$ cat src/rtl/imem_stream_loader.sv
`default_nettype none
// ============================================================================
// Module   : imem_stream_loader
// Purpose  : Receives a framed byte stream (SYNC, N, N*4 payload bytes,
//            8-bit sum checksum), assembles little-endian 32-bit words and
//            writes them into the instruction memory. The pipeline is held
//            in reset until a frame with a matching checksum is loaded.
// Options  : LOADER_TIMEOUT_EN - abort a stalled frame after TIMEOUT idle
//            cycles in COUNT/DATA/CHECK.
// Revision : 1.0 - initial release
// ============================================================================
module imem_stream_loader #(
    parameter int         DEPTH     = 16,
    parameter int         ADDR_W    = 4,
    parameter logic [7:0] SYNC_BYTE = 8'hA5,
    parameter int         TIMEOUT   = 1024
) (
    input  logic              clock,
    input  logic              reset_n,
    input  logic              in_valid,
    input  logic [7:0]        in_data,
    output logic              in_ready,
    output logic              imem_we,
    output logic [ADDR_W-1:0] imem_addr,
    output logic [31:0]       imem_wdata,
    output logic              cpu_reset,
    output logic              done,
    output logic              error
);

    // Word count is compared unsigned against DEPTH with one spare bit so
    // that DEPTH values up to 256 never truncate.
    localparam logic [8:0] c_DEPTH_9 = 9'(DEPTH);

    typedef enum logic [2:0] {
        S_IDLE  = 3'd0,
        S_COUNT = 3'd1,
        S_DATA  = 3'd2,
        S_CHECK = 3'd3,
        S_DONE  = 3'd4,
        S_ERROR = 3'd5
    } state_t;

    state_t            r_state;
    state_t            w_next;

    logic              r_in_ready;
    logic              r_we;
    logic [ADDR_W-1:0] r_addr;
    logic [31:0]       r_wdata;
    logic [ADDR_W-1:0] r_word_idx;
    logic [ADDR_W-1:0] r_last_idx;
    logic [1:0]        r_lane;
    logic [23:0]       r_word;
    logic [7:0]        r_sum;

    logic              w_accept;
    logic              w_count_bad;
    logic              w_last_byte;
    logic              w_timeout;

    assign w_accept    = in_valid && r_in_ready;
    assign w_count_bad = (in_data == 8'd0) || ({1'b0, in_data} > c_DEPTH_9);
    assign w_last_byte = (r_lane == 2'd3) && (r_word_idx == r_last_idx);

`ifdef LOADER_TIMEOUT_EN
    localparam int                 c_TMO_W    = $clog2(TIMEOUT + 1);
    localparam logic [c_TMO_W-1:0] c_TMO_LAST = c_TMO_W'(TIMEOUT - 1);

    logic [c_TMO_W-1:0] r_tmo_cnt;
    logic               w_frame_active;

    assign w_frame_active = (r_state == S_COUNT) || (r_state == S_DATA) ||
                            (r_state == S_CHECK);
    assign w_timeout      = w_frame_active && !w_accept && (r_tmo_cnt == c_TMO_LAST);

    // Idle-cycle counter: cleared by any accepted byte or outside a frame.
    always_ff @(posedge clock) begin
        if (!reset_n) begin
            r_tmo_cnt <= '0;
        end else if (w_accept || !w_frame_active) begin
            r_tmo_cnt <= '0;
        end else begin
            r_tmo_cnt <= r_tmo_cnt + c_TMO_W'(1);
        end
    end
`else
    assign w_timeout = 1'b0;
`endif

    // State register.
    always_ff @(posedge clock) begin
        if (!reset_n) begin
            r_state <= S_IDLE;
        end else begin
            r_state <= w_next;
        end
    end

    // Next-state decode on accepted bytes, plus status outputs from state.
    always_comb begin
        w_next    = r_state;
        done      = 1'b0;
        error     = 1'b0;
        cpu_reset = 1'b1;
        case (r_state)
            S_IDLE, S_DONE, S_ERROR: begin
                if (w_accept && (in_data == SYNC_BYTE)) begin
                    w_next = S_COUNT;
                end
            end
            S_COUNT: begin
                if (w_accept) begin
                    w_next = w_count_bad ? S_ERROR : S_DATA;
                end
            end
            S_DATA: begin
                if (w_accept && w_last_byte) begin
                    w_next = S_CHECK;
                end
            end
            S_CHECK: begin
                if (w_accept) begin
                    w_next = (in_data == r_sum) ? S_DONE : S_ERROR;
                end
            end
            default: begin
                w_next = S_IDLE;
            end
        endcase
        if (w_timeout) begin
            w_next = S_ERROR;
        end
        if (r_state == S_DONE) begin
            done      = 1'b1;
            cpu_reset = 1'b0;
        end
        if (r_state == S_ERROR) begin
            error = 1'b1;
        end
    end

    // Datapath: frame bookkeeping, word assembly, checksum and write port.
    always_ff @(posedge clock) begin
        if (!reset_n) begin
            r_in_ready <= 1'b0;
            r_we       <= 1'b0;
            r_addr     <= '0;
            r_wdata    <= '0;
            r_word_idx <= '0;
            r_last_idx <= '0;
            r_lane     <= '0;
            r_word     <= '0;
            r_sum      <= '0;
        end else begin
            r_in_ready <= 1'b1;
            r_we       <= 1'b0;
            if ((r_state == S_COUNT) && w_accept) begin
                // N is already range-checked, so N-1 fits the address width.
                r_last_idx <= ADDR_W'(in_data - 8'd1);
                r_word_idx <= '0;
                r_lane     <= '0;
                r_sum      <= '0;
            end
            if ((r_state == S_DATA) && w_accept) begin
                r_sum  <= r_sum + in_data;
                r_lane <= r_lane + 2'd1;
                case (r_lane)
                    2'd0: r_word[7:0]   <= in_data;
                    2'd1: r_word[15:8]  <= in_data;
                    2'd2: r_word[23:16] <= in_data;
                    default: begin
                        r_we       <= 1'b1;
                        r_addr     <= r_word_idx;
                        r_wdata    <= {in_data, r_word};
                        r_word_idx <= r_word_idx + ADDR_W'(1);
                    end
                endcase
            end
        end
    end

    assign in_ready   = r_in_ready;
    assign imem_we    = r_we;
    assign imem_addr  = r_addr;
    assign imem_wdata = r_wdata;

endmodule
`default_nettype wire

$ cat config.mk
export PLATFORM = asap7
export DESIGN_NAME = imem_stream_loader
export DESIGN_NICKNAME = d
export VERILOG_FILES = /design/src/rtl/imem_stream_loader.sv
export SDC_FILE = /design/constraint.sdc
export NUM_CORES = 1
export LEC_CHECK = 0
export BUFFER_PORTS_ARGS = -buffer_cell BUFx2_ASAP7_75t_R
export CAP_MARGIN = 20
export CELL_PAD_IN_SITES_DETAIL_PLACEMENT = 1
export CELL_PAD_IN_SITES_GLOBAL_PLACEMENT = 2
export CORE_MARGIN = 1.5
export CORE_UTILIZATION = 42
export CORNER = TC
export CTS_BUF_LIST = BUFx4_ASAP7_75t_R BUFx8_ASAP7_75t_R BUFx16f_ASAP7_75t_R
export CTS_CLUSTER_SIZE = 12
export DETAILED_ROUTE_END_ITERATION = 6
export PLACE_DENSITY_LB_ADDON = 0.1
export SLEW_MARGIN = 20
export SYNTH_ARGS = -nofsm -noshare
export SYNTH_HDL_FRONTEND = slang
export SYNTH_SLANG_ARGS = --single-unit
$ cat constraint.sdc
# times in ps, capacitances in fF
create_clock -name clock -period 550 [get_ports clock]
set_clock_uncertainty 20 [all_clocks]
set_input_delay 110 -clock clock [delete_from_list [all_inputs] [get_ports clock]]
set_output_delay 110 -clock clock [all_outputs]
set_load 0.5 [all_outputs]
==> metrics.csv, run 1 <==
stage,metric,value,unit
status,outcome,finished clean,
timing,rsz0062_at_grt,no,
placed_design,port_buffers,51,
cts,cts_resized,0,
cts,clkSinkCount,83,
timing,finalSetupViolCount,0,
worst_hold_path,min_delay_path_depth,2,
synthesis,ys_warn_count,1,
pwr,power-per-cell-area,5770,nW/um^2
drt,drt-total-wl,1200,microns
drt,top_layer,M5,
timing,whs,55.2,ps
global_route,grt_max_degree,78,
synthesis,synth_top_area_share,39.4,%
drt,wire_per_inst,2.03,microns
synthesis,synth_area_per_cell,0.130,sq um
pwr,power,380,uW
global_route,grt_pass1_vias,3979,
finish,final_cell_mix,"83 x DFFHQNx1, 74 x NAND2x1, 71 x OA211x2, 66 x INVx1, 51 x BUFx2",
cts,numCtsBuffers,9,
cts,root_buffer,BUFx4,
timing,fmax,2490,MHz
timing,setup_tns,0,ps
drt,drtPass1Iterations,4,
drt,wl_m3,573,microns
synthesis,synthArstFlopShare,0,%
critical_path,r2r-start,r_state[1]$_SDFFE_PN0P_,
cts,clockBufferDepth,2,
drt,m4_length,81,microns
synthesis,syn_area,61.5,sq um
floorplan,die_h,15.1,microns
global_route,grt_pass1_wl,1950,microns
run,maxCapViolCount,0,
drt,drt_iter0_markers,118,
global_route,grt_overflow_total,0,
cts,htree_levels,3,
placed_design,place.gp.congestion,0.533,
cts,clk_latency,66,ps
synthesis,synth-seq-area-share,39.4,%
critical_path,r2r_slack,149,ps
synthesis,synthFlopType,DFFHQNx1,
floorplan,rows,44,
floorplan,ios,52,
cts,cts_setup_buffers,0,
finish,drive_gt1_share,38.5,%
timing,final_hold_viol_count,0,
critical_path,path_class,reg2reg,
pwr,vdd_drop_max,1.64,mV
synthesis,ys_types,41,
critical_path,critPathMaxFanout,77,
critical_path,crit_path_start_kind,register,
floorplan,core-area,143,sq um
timing,final_max_slew_viol_count,0,
synthesis,synth_nets,485,
finish,fin_nets,513,
critical_path,crit_end,imem_wdata[27]$_SDFFE_PN0P_,
drt,vias_per_cell,6.94,
finish,antenna-diode-count,0,
critical_path,cp.required,584,ps
finish,layout_commonest_cell,DFFHQNx1,
timing,fin_crit,401,ps
finish,area_growth,7.23,%
timing,slew_headroom,28.9,%
floorplan,dieArea,228,sq um
cts,clk_pin_slew,27,ps
global_route,grt_use_total,6.64,%
synthesis,synthCells,473,
critical_path,worst_r2r_endpoint,imem_wdata[27]$_SDFFE_PN0P_,
drt,vias,4124,
timing,tightest_slew,228,ps
worst_hold_path,hold_class,reg2reg,
placed_design,place_hpwl,827,microns
cts,cts_tree,built,
floorplan,die_w,15.1,microns
drt,drc,0,
synthesis,yosys-top-cells-area,"DFFHQNx1 39%, OA211x2 13%, NAND2x1 11%, INVx1 4.7%, AND3x1 2.8%",
critical_path,setup.worst_path.start,r_state[1]$_SDFFE_PN0P_,
cts,hold_buffers,0,
synthesis,synth_area_leader_cell,DFFHQNx1,
finish,fin_util,46.1,%
synthesis,ys_ff_latch,83,
drt,ant_nets,0,
timing,fin_crit_sh,72.9,%
critical_path,crit_arrival,435,ps
floorplan,start_util,43.0,%
finish,final_cell_count_no_fill,594,
critical_path,worstSetupEndpointType,register,
critical_path,rr_worst_depth,4,
placed_design,placedCellCount,578,
drt,wirelength_m2,516,microns
pwr,leakagePower,64.2,nW
==> how the worst min path moves through the flow <==
stage	from	to	slack (ps)
CTS	imem_wdata[7]$_SDFFE_PN0P_	imem_wdata[7]$_SDFFE_PN0P_	56
finish	imem_wdata[18]$_SDFFE_PN0P_	imem_wdata[18]$_SDFFE_PN0P_	55
detailed placement	imem_wdata[20]$_SDFFE_PN0P_	imem_wdata[20]$_SDFFE_PN0P_	56
global route	imem_wdata[20]$_SDFFE_PN0P_	imem_wdata[20]$_SDFFE_PN0P_	57
floorplan	imem_addr[0]$_SDFFE_PN0P_	imem_addr[0]$_SDFFE_PN0P_	55
global placement	imem_wdata[7]$_SDFFE_PN0P_	imem_wdata[7]$_SDFFE_PN0P_	56
==> per-layer routing <==
layer,track usage [%],vias up
M1,-,1657
M2,15.0,2271
M3,13.0,159
M4,2.28,37
M5,2.04,0
M6,0,0
M7,0,-
==> critical path: stages, from the launching register on <==
cell	delay, ps
DFFHQNx1	76
INVx1	32
AND5x2	69
AND3x4	78
OA211x2	57
==> final cells by class <==
cell class / count / area (sq um)
Tap cell: 88 / 2.57
Fill cell: 931 / 77.1
Clock buffer: 10 / 1.24
Inverter: 70 / 3.13
Multi-Input combinational cell: 285 / 30.4
Timing Repair Buffer: 52 / 3.86
Sequential cell: 83 / 24.2
Clock inverter: 6 / 0.554
==> registers in the layout, summed over array words and instances, names as in the netlist <==
signal and count:
imem_wdata 32, r_lane 2, r_last_idx 4, r_state 3, r_sum 8, imem_we 1
imem_addr 4, r_word 24, in_ready 1, r_word_idx 4
==> cells in the mapped netlist (3+ instances only) <==
library cell	count
XNOR2x2	8
BUFx12f	3
DFFHQNx1	83
OAI21x1	6
NAND2x1	74
AND2x2	14
OR5x1	4
NOR2x1	8
AO221x1	3
INVx1	66
XOR2x2	4
OA211x2	71
AO21x1	11
BUFx6f	9
OA21x2	11
MAJx2	4
BUFx2	23
OR3x1	16
INVx2	3
AND3x1	20
AND4x1	7
==> stage by stage <==
stage / setup WS (ps) / instance area (sq um)
3_3_place_gp: 129 / 64.1
5_1_grt: 133 / 65.9
6_report: 149 / 65.9
2_1_floorplan: 181 / 61.5
4_1_cts: 151 / 65.9
3_5_place_dp: 124 / 64.1
==> report_power, final <==
| group | switching [mW] | total (mW) | internal (mW) |
|---|---|---|---|
| clock network | 0.0694 | 0.117 | 0.0476 |
| registers | 0.00906 | 0.197 | 0.188 |
| logic | 0.0350 | 0.0662 | 0.0311 |
==> logic make-up after synthesis <==
logic type / count (synthesis) / share of synthesized area, %
compound gates: 114 / 21.8
flops: 83 / 39.4
xor+xnor: 13 / 3.41
buf+inv: 105 / 11.2
simple gates: 153 / 23.0
fa+ha+maj: 5 / 1.19
No activity file was read; power rests on OpenSTA's default activity.
==> inputs of run 2 (changes only) <==
--- a/config.mk
+++ b/config.mk
@@ -10,7 +10,7 @@
 export CELL_PAD_IN_SITES_DETAIL_PLACEMENT = 1
 export CELL_PAD_IN_SITES_GLOBAL_PLACEMENT = 2
 export CORE_MARGIN = 1.5
-export CORE_UTILIZATION = 42
+export CORE_UTILIZATION = 39
 export CORNER = TC
 export CTS_BUF_LIST = BUFx4_ASAP7_75t_R BUFx8_ASAP7_75t_R BUFx16f_ASAP7_75t_R
 export CTS_CLUSTER_SIZE = 12
==> constraint.sdc (replaced) <==
# times in ps, capacitances in fF
create_clock -name clock -period 380 [get_ports clock]
set_clock_uncertainty 20 [all_clocks]
set_input_delay 76 -clock clock [delete_from_list [all_inputs] [get_ports clock]]
set_output_delay 76 -clock clock [all_outputs]
set_load 0.5 [all_outputs]
==> metrics.csv, run 2 (synthesis results as in run 1) <==
stage,metric,value,unit
floorplan,die_h,15.6,microns
cts,root_buffer,BUFx4,
cts,clockBufferDepth,2,
timing,fin_crit_sh,86.8,%
worst_hold_path,min_delay_path_depth,2,
cts,cts_resized,0,
drt,ant_nets,0,
drt,wire_per_inst,2.09,microns
timing,final_max_slew_viol_count,0,
finish,fin_nets,526,
placed_design,placedCellCount,595,
critical_path,worstSetupEndpointType,register,
cts,htree_levels,3,
drt,drc,0,
critical_path,r2r-start,r_sum[1]$_SDFFE_PN0P_,
critical_path,cp.required,414,ps
placed_design,place.gp.congestion,0.523,
placed_design,place_hpwl,910,microns
global_route,grt_overflow_total,0,
finish,antenna-diode-count,0,
timing,rsz0062_at_grt,no,
critical_path,crit_path_start_kind,register,
cts,hold_buffers,0,
finish,fin_util,43.4,%
worst_hold_path,min-delay-start,in_data[2],
finish,final_cell_mix,"83 x DFFHQNx1, 74 x NAND2x1, 71 x OA211x2, 66 x INVx1, 51 x BUFx2",
drt,vias,4245,
status,outcome,finished clean,
floorplan,dieArea,242,sq um
drt,drt_iter0_markers,151,
floorplan,die_w,15.6,microns
critical_path,critPathMaxFanout,5,
timing,fin_crit,330,ps
timing,fmax,3030,MHz
floorplan,ios,52,
run,maxCapViolCount,0,
timing,slew_headroom,74.8,%
finish,final_cell_count_no_fill,611,
timing,worst_slack,50.1,ps
drt,drt-total-wl,1280,microns
floorplan,rows,46,
cts,clkSinkCount,83,
critical_path,crit_arrival,364,ps
finish,drive_gt1_share,40.1,%
global_route,grt_pass1_vias,4045,
timing,final_hold_viol_count,0,
finish,layout_commonest_cell,DFFHQNx1,
pwr,power,561,uW
placed_design,pre_cts_ws,29.4,ps
critical_path,worst_r2r_endpoint,r_sum[4]$_SDFFE_PN0P_,
pwr,vdd_drop_max,2.19,mV
placed_design,port_buffers,51,
drt,drtPass1Iterations,3,
critical_path,rr_worst_depth,8,
global_route,grt_use_total,6.52,%
finish,area_growth,9.94,%
worst_hold_path,hold_path_end,r_word[10]$_SDFFE_PN0P_,
finish,largest_reg_flops,32,
pwr,power-per-cell-area,8300,nW/um^2
cts,cts_setup_buffers,0,
global_route,grt_pass1_wl,2060,microns
critical_path,r2r_slack,50,ps
cts,cts_tree,built,
timing,finalSetupViolCount,0,
critical_path,path_class,reg2reg,
pwr,leakagePower,67.0,nW
floorplan,start_util,39.5,%
cts,numCtsBuffers,9,
timing,tightest_slew,80.6,ps
cts,clk_latency,66,ps
timing,setup_tns,0,ps
drt,vias_per_cell,6.95,
floorplan,core-area,156,sq um
cts,clk_pin_slew,27,ps
worst_hold_path,hold_class,in2reg,
global_route,grt_max_degree,39,
==> run 2: final cells by class <==
type	instances	area, sq um
tap	92	2.68
clock buffer	12	1.52
timing repair buffer	65	5.12
sequential	83	24.2
fill	999	88.0
multi-input combinational	285	30.4
clock inverter	4	0.569
inverter	70	3.13
==> run 2: metal layers <==
metal  routed length [microns]  share of wire (%)  vias to the layer above  global-route usage, %
M4                          72                5.6                       41                   1.71
M2                         562                 44                     2360                   14.9
M5                          34                2.7                        0                   2.15
M3                         604                 47                      161                   12.9
M7                           0                  0                        -                      0
M1                           -                  -                     1683                      -
M6                           0                  0                        0                      0
==> run 2: critical path, stage by stage (launching register included) <==
cell and delay, ps:
DFFHQNx1 73, INVx1 36, FAx1 45, INVx1 18
MAJx2 33, MAJx2 29, XNOR2x2 28, OAI21x1 12
AO32x1 25
==> run 2: power breakdown <==
| group | total (mW) | leakage [nW] | switching, mW | internal (mW) |
|---|---|---|---|---|
| clock network | 0.176 | 2.35 | 0.0969 | 0.0795 |
| registers | 0.285 | 18.2 | 0.0131 | 0.272 |
| logic | 0.0988 | 46.5 | 0.0520 | 0.0468 |
==> run 2: how the worst max path moves through the flow <==
stage / start / to / slack, ps / depth (start not counted)
after detailed placement: in_data[1] / r_sum[5]$_SDFFE_PN0P_ / 29 / 7
after global placement: in_data[1] / r_sum[5]$_SDFFE_PN0P_ / 31 / 7
after floorplan: in_data[0] / r_sum[4]$_SDFFE_PN0P_ / 45 / 9
after CTS: r_sum[1]$_SDFFE_PN0P_ / r_sum[4]$_SDFFE_PN0P_ / 50 / 8
after global routing: r_sum[1]$_SDFFE_PN0P_ / r_sum[4]$_SDFFE_PN0P_ / 36 / 8
final: r_sum[1]$_SDFFE_PN0P_ / r_sum[4]$_SDFFE_PN0P_ / 50 / 8
==> run 2: metrics by stage <==
stage	instance area [sq um]	hold slack, ps
6_report	67.6	33.2
5_1_grt	67.6	28.3
4_1_cts	67.6	29.7
3_5_place_dp	65.5	55.6
3_3_place_gp	65.5	55.6
2_1_floorplan	61.5	45.4
==> inputs of run 3 (changes only) <==
--- a/config.mk
+++ b/config.mk
@@ -9,8 +9,9 @@
 export CAP_MARGIN = 20
 export CELL_PAD_IN_SITES_DETAIL_PLACEMENT = 1
 export CELL_PAD_IN_SITES_GLOBAL_PLACEMENT = 2
+export CORE_ASPECT_RATIO = 1.1
 export CORE_MARGIN = 1.5
-export CORE_UTILIZATION = 39
+export CORE_UTILIZATION = 34
 export CORNER = TC
 export CTS_BUF_LIST = BUFx4_ASAP7_75t_R BUFx8_ASAP7_75t_R BUFx16f_ASAP7_75t_R
 export CTS_CLUSTER_SIZE = 12
==> metrics.csv, run 3 (synthesis results as in run 1) <==
stage,metric,value,unit
status,outcome,finished clean,
finish,antenna-diode-count,0,
global_route,grt_use_total,6.08,%
floorplan,ios,52,
cts,clk_latency,66,ps
cts,clockBufferDepth,2,
run,maxCapViolCount,0,
floorplan,rows,51,
drt,ant_nets,0,
finish,layout_commonest_cell,DFFHQNx1,
critical_path,crit_path_start_kind,register,
placed_design,post_dp_cell_area,66.0,sq um
finish,fin_nets,528,
floorplan,die_h,17.1,microns
drt,drtPass1Iterations,3,
global_route,grtUsagem2,13.9,%
cts,clk_pin_slew,26,ps
timing,setup_tns,0,ps
timing,fin_crit_sh,88.0,%
cts,cts_tree,built,
critical_path,cp.required,422,ps
finish,largest_reg_flops,32,
placed_design,pre_cts_ws,27.3,ps
timing,finalSetupViolCount,0,
finish,n_fill_cell,1075,
cts,htree_levels,3,
global_route,grt_overflow_total,0,
pwr,vdd_drop_max,2.00,mV
drt,vias_per_cell,6.73,
placed_design,place.gp.congestion,0.516,
worst_hold_path,hold_class,in2reg,
timing,slew_headroom,74.2,%
cts,cts_resized,0,
pwr,power-per-cell-area,8210,nW/um^2
global_route,grt_pass1_vias,4070,
timing,worst_slack,45.7,ps
drt,drt_iter0_markers,135,
critical_path,crit_arrival,376,ps
placed_design,place_hpwl,938,microns
drt,wire_per_inst,2.12,microns
placed_design,port_buffers,51,
cts,numCtsBuffers,9,
drt,vias,4195,
pwr,leakagePower,67.0,nW
timing,tightest_slew,82.5,ps
floorplan,core-area,176,sq um
timing,fin_crit,334,ps
cts,cts_setup_buffers,0,
drt,drt-total-wl,1320,microns
finish,drive_gt1_share,40.3,%
cts,root_buffer,BUFx4,
drt,drc,0,
critical_path,path_class,reg2reg,
global_route,grt_pass1_wl,2110,microns
global_route,m4_usage,1.55,%
timing,final_max_slew_viol_count,0,
critical_path,worstSetupEndpointType,register,
timing,final_hold_viol_count,0,
timing,fmax,2990,MHz
cts,clkSinkCount,83,
timing,rsz0062_at_grt,no,
finish,final_cell_mix,"83 x DFFHQNx1, 74 x NAND2x1, 71 x OA211x2, 66 x INVx1, 51 x BUFx2",
timing,whs,36.9,ps
floorplan,dieArea,271,sq um
floorplan,start_util,34.9,%
critical_path,critPathMaxFanout,33,
global_route,grt-busiest-layer,M2,
finish,area_growth,10.2,%
global_route,grt_max_degree,40,
floorplan,die_w,15.8,microns
global_route,m3_usage,12.1,%
finish,design_area,67.8,sq um
cts,hold_buffers,0,
-- run 3: cell types whose count changed in the layout (fill, tap and decap cells not counted), sizes merged --
cell     previous run  this run
BUF                77        80
CKINVDC             1         0
-- run 3: routing by layer --
metal,routed length [microns],share of wire [%]
M7,0,0
M6,0,0
M5,36,2.7
M4,70,5.3
M3,647,49
M2,565,43
-- run 3: worst max-delay path: stages, from the launching register on --
cell      delay [ps]
DFFHQNx1          77
INVx1             32
AND5x2            44
AND3x4            59
BUFx6f            43
NAND2x1           12
OA211x2           36
-- run 3: worst paths after layout --
path                               from                          end  slack, ps  cells after the start
max             r_state[1]$_SDFFE_PN0P_  imem_wdata[26]$_SDFFE_PN0P_         46                      6
min                          in_data[0]        r_sum[0]$_SDFFE_PN0P_         37                      3
max reg2reg     r_state[1]$_SDFFE_PN0P_  imem_wdata[26]$_SDFFE_PN0P_         46                      6
min reg2reg  imem_wdata[6]$_SDFFE_PN0P_   imem_wdata[6]$_SDFFE_PN0P_         55                      2
-- run 3: cell type report --
cell class,count,area (sq um),area share [%]
clock buffer,13,1.55,2.28
multi-input combinational,285,30.4,44.8
inverter,70,3.13,4.63
timing repair buffer,67,5.29,7.81
tap,102,2.97,4.39
clock inverter,3,0.233,0.344
sequential,83,24.2,35.7
-- run 3: through the flow --
stage          cells  total power [mW]  util (%)
2_1_floorplan    473             0.382         -
3_3_place_gp     607             0.397      37.4
3_5_place_dp     607             0.397      37.4
4_1_cts          623             0.561      38.4
5_1_grt          623             0.574      38.4
6_report         623             0.556      38.4
-- run 3: where the power goes --
part	leakage (nW)	total, mW	internal, mW	switching [mW]
sequential	18.2	0.286	0.272	0.0132
clock	2.20	0.171	0.0776	0.0932
combinational	46.6	0.0999	0.0474	0.0525
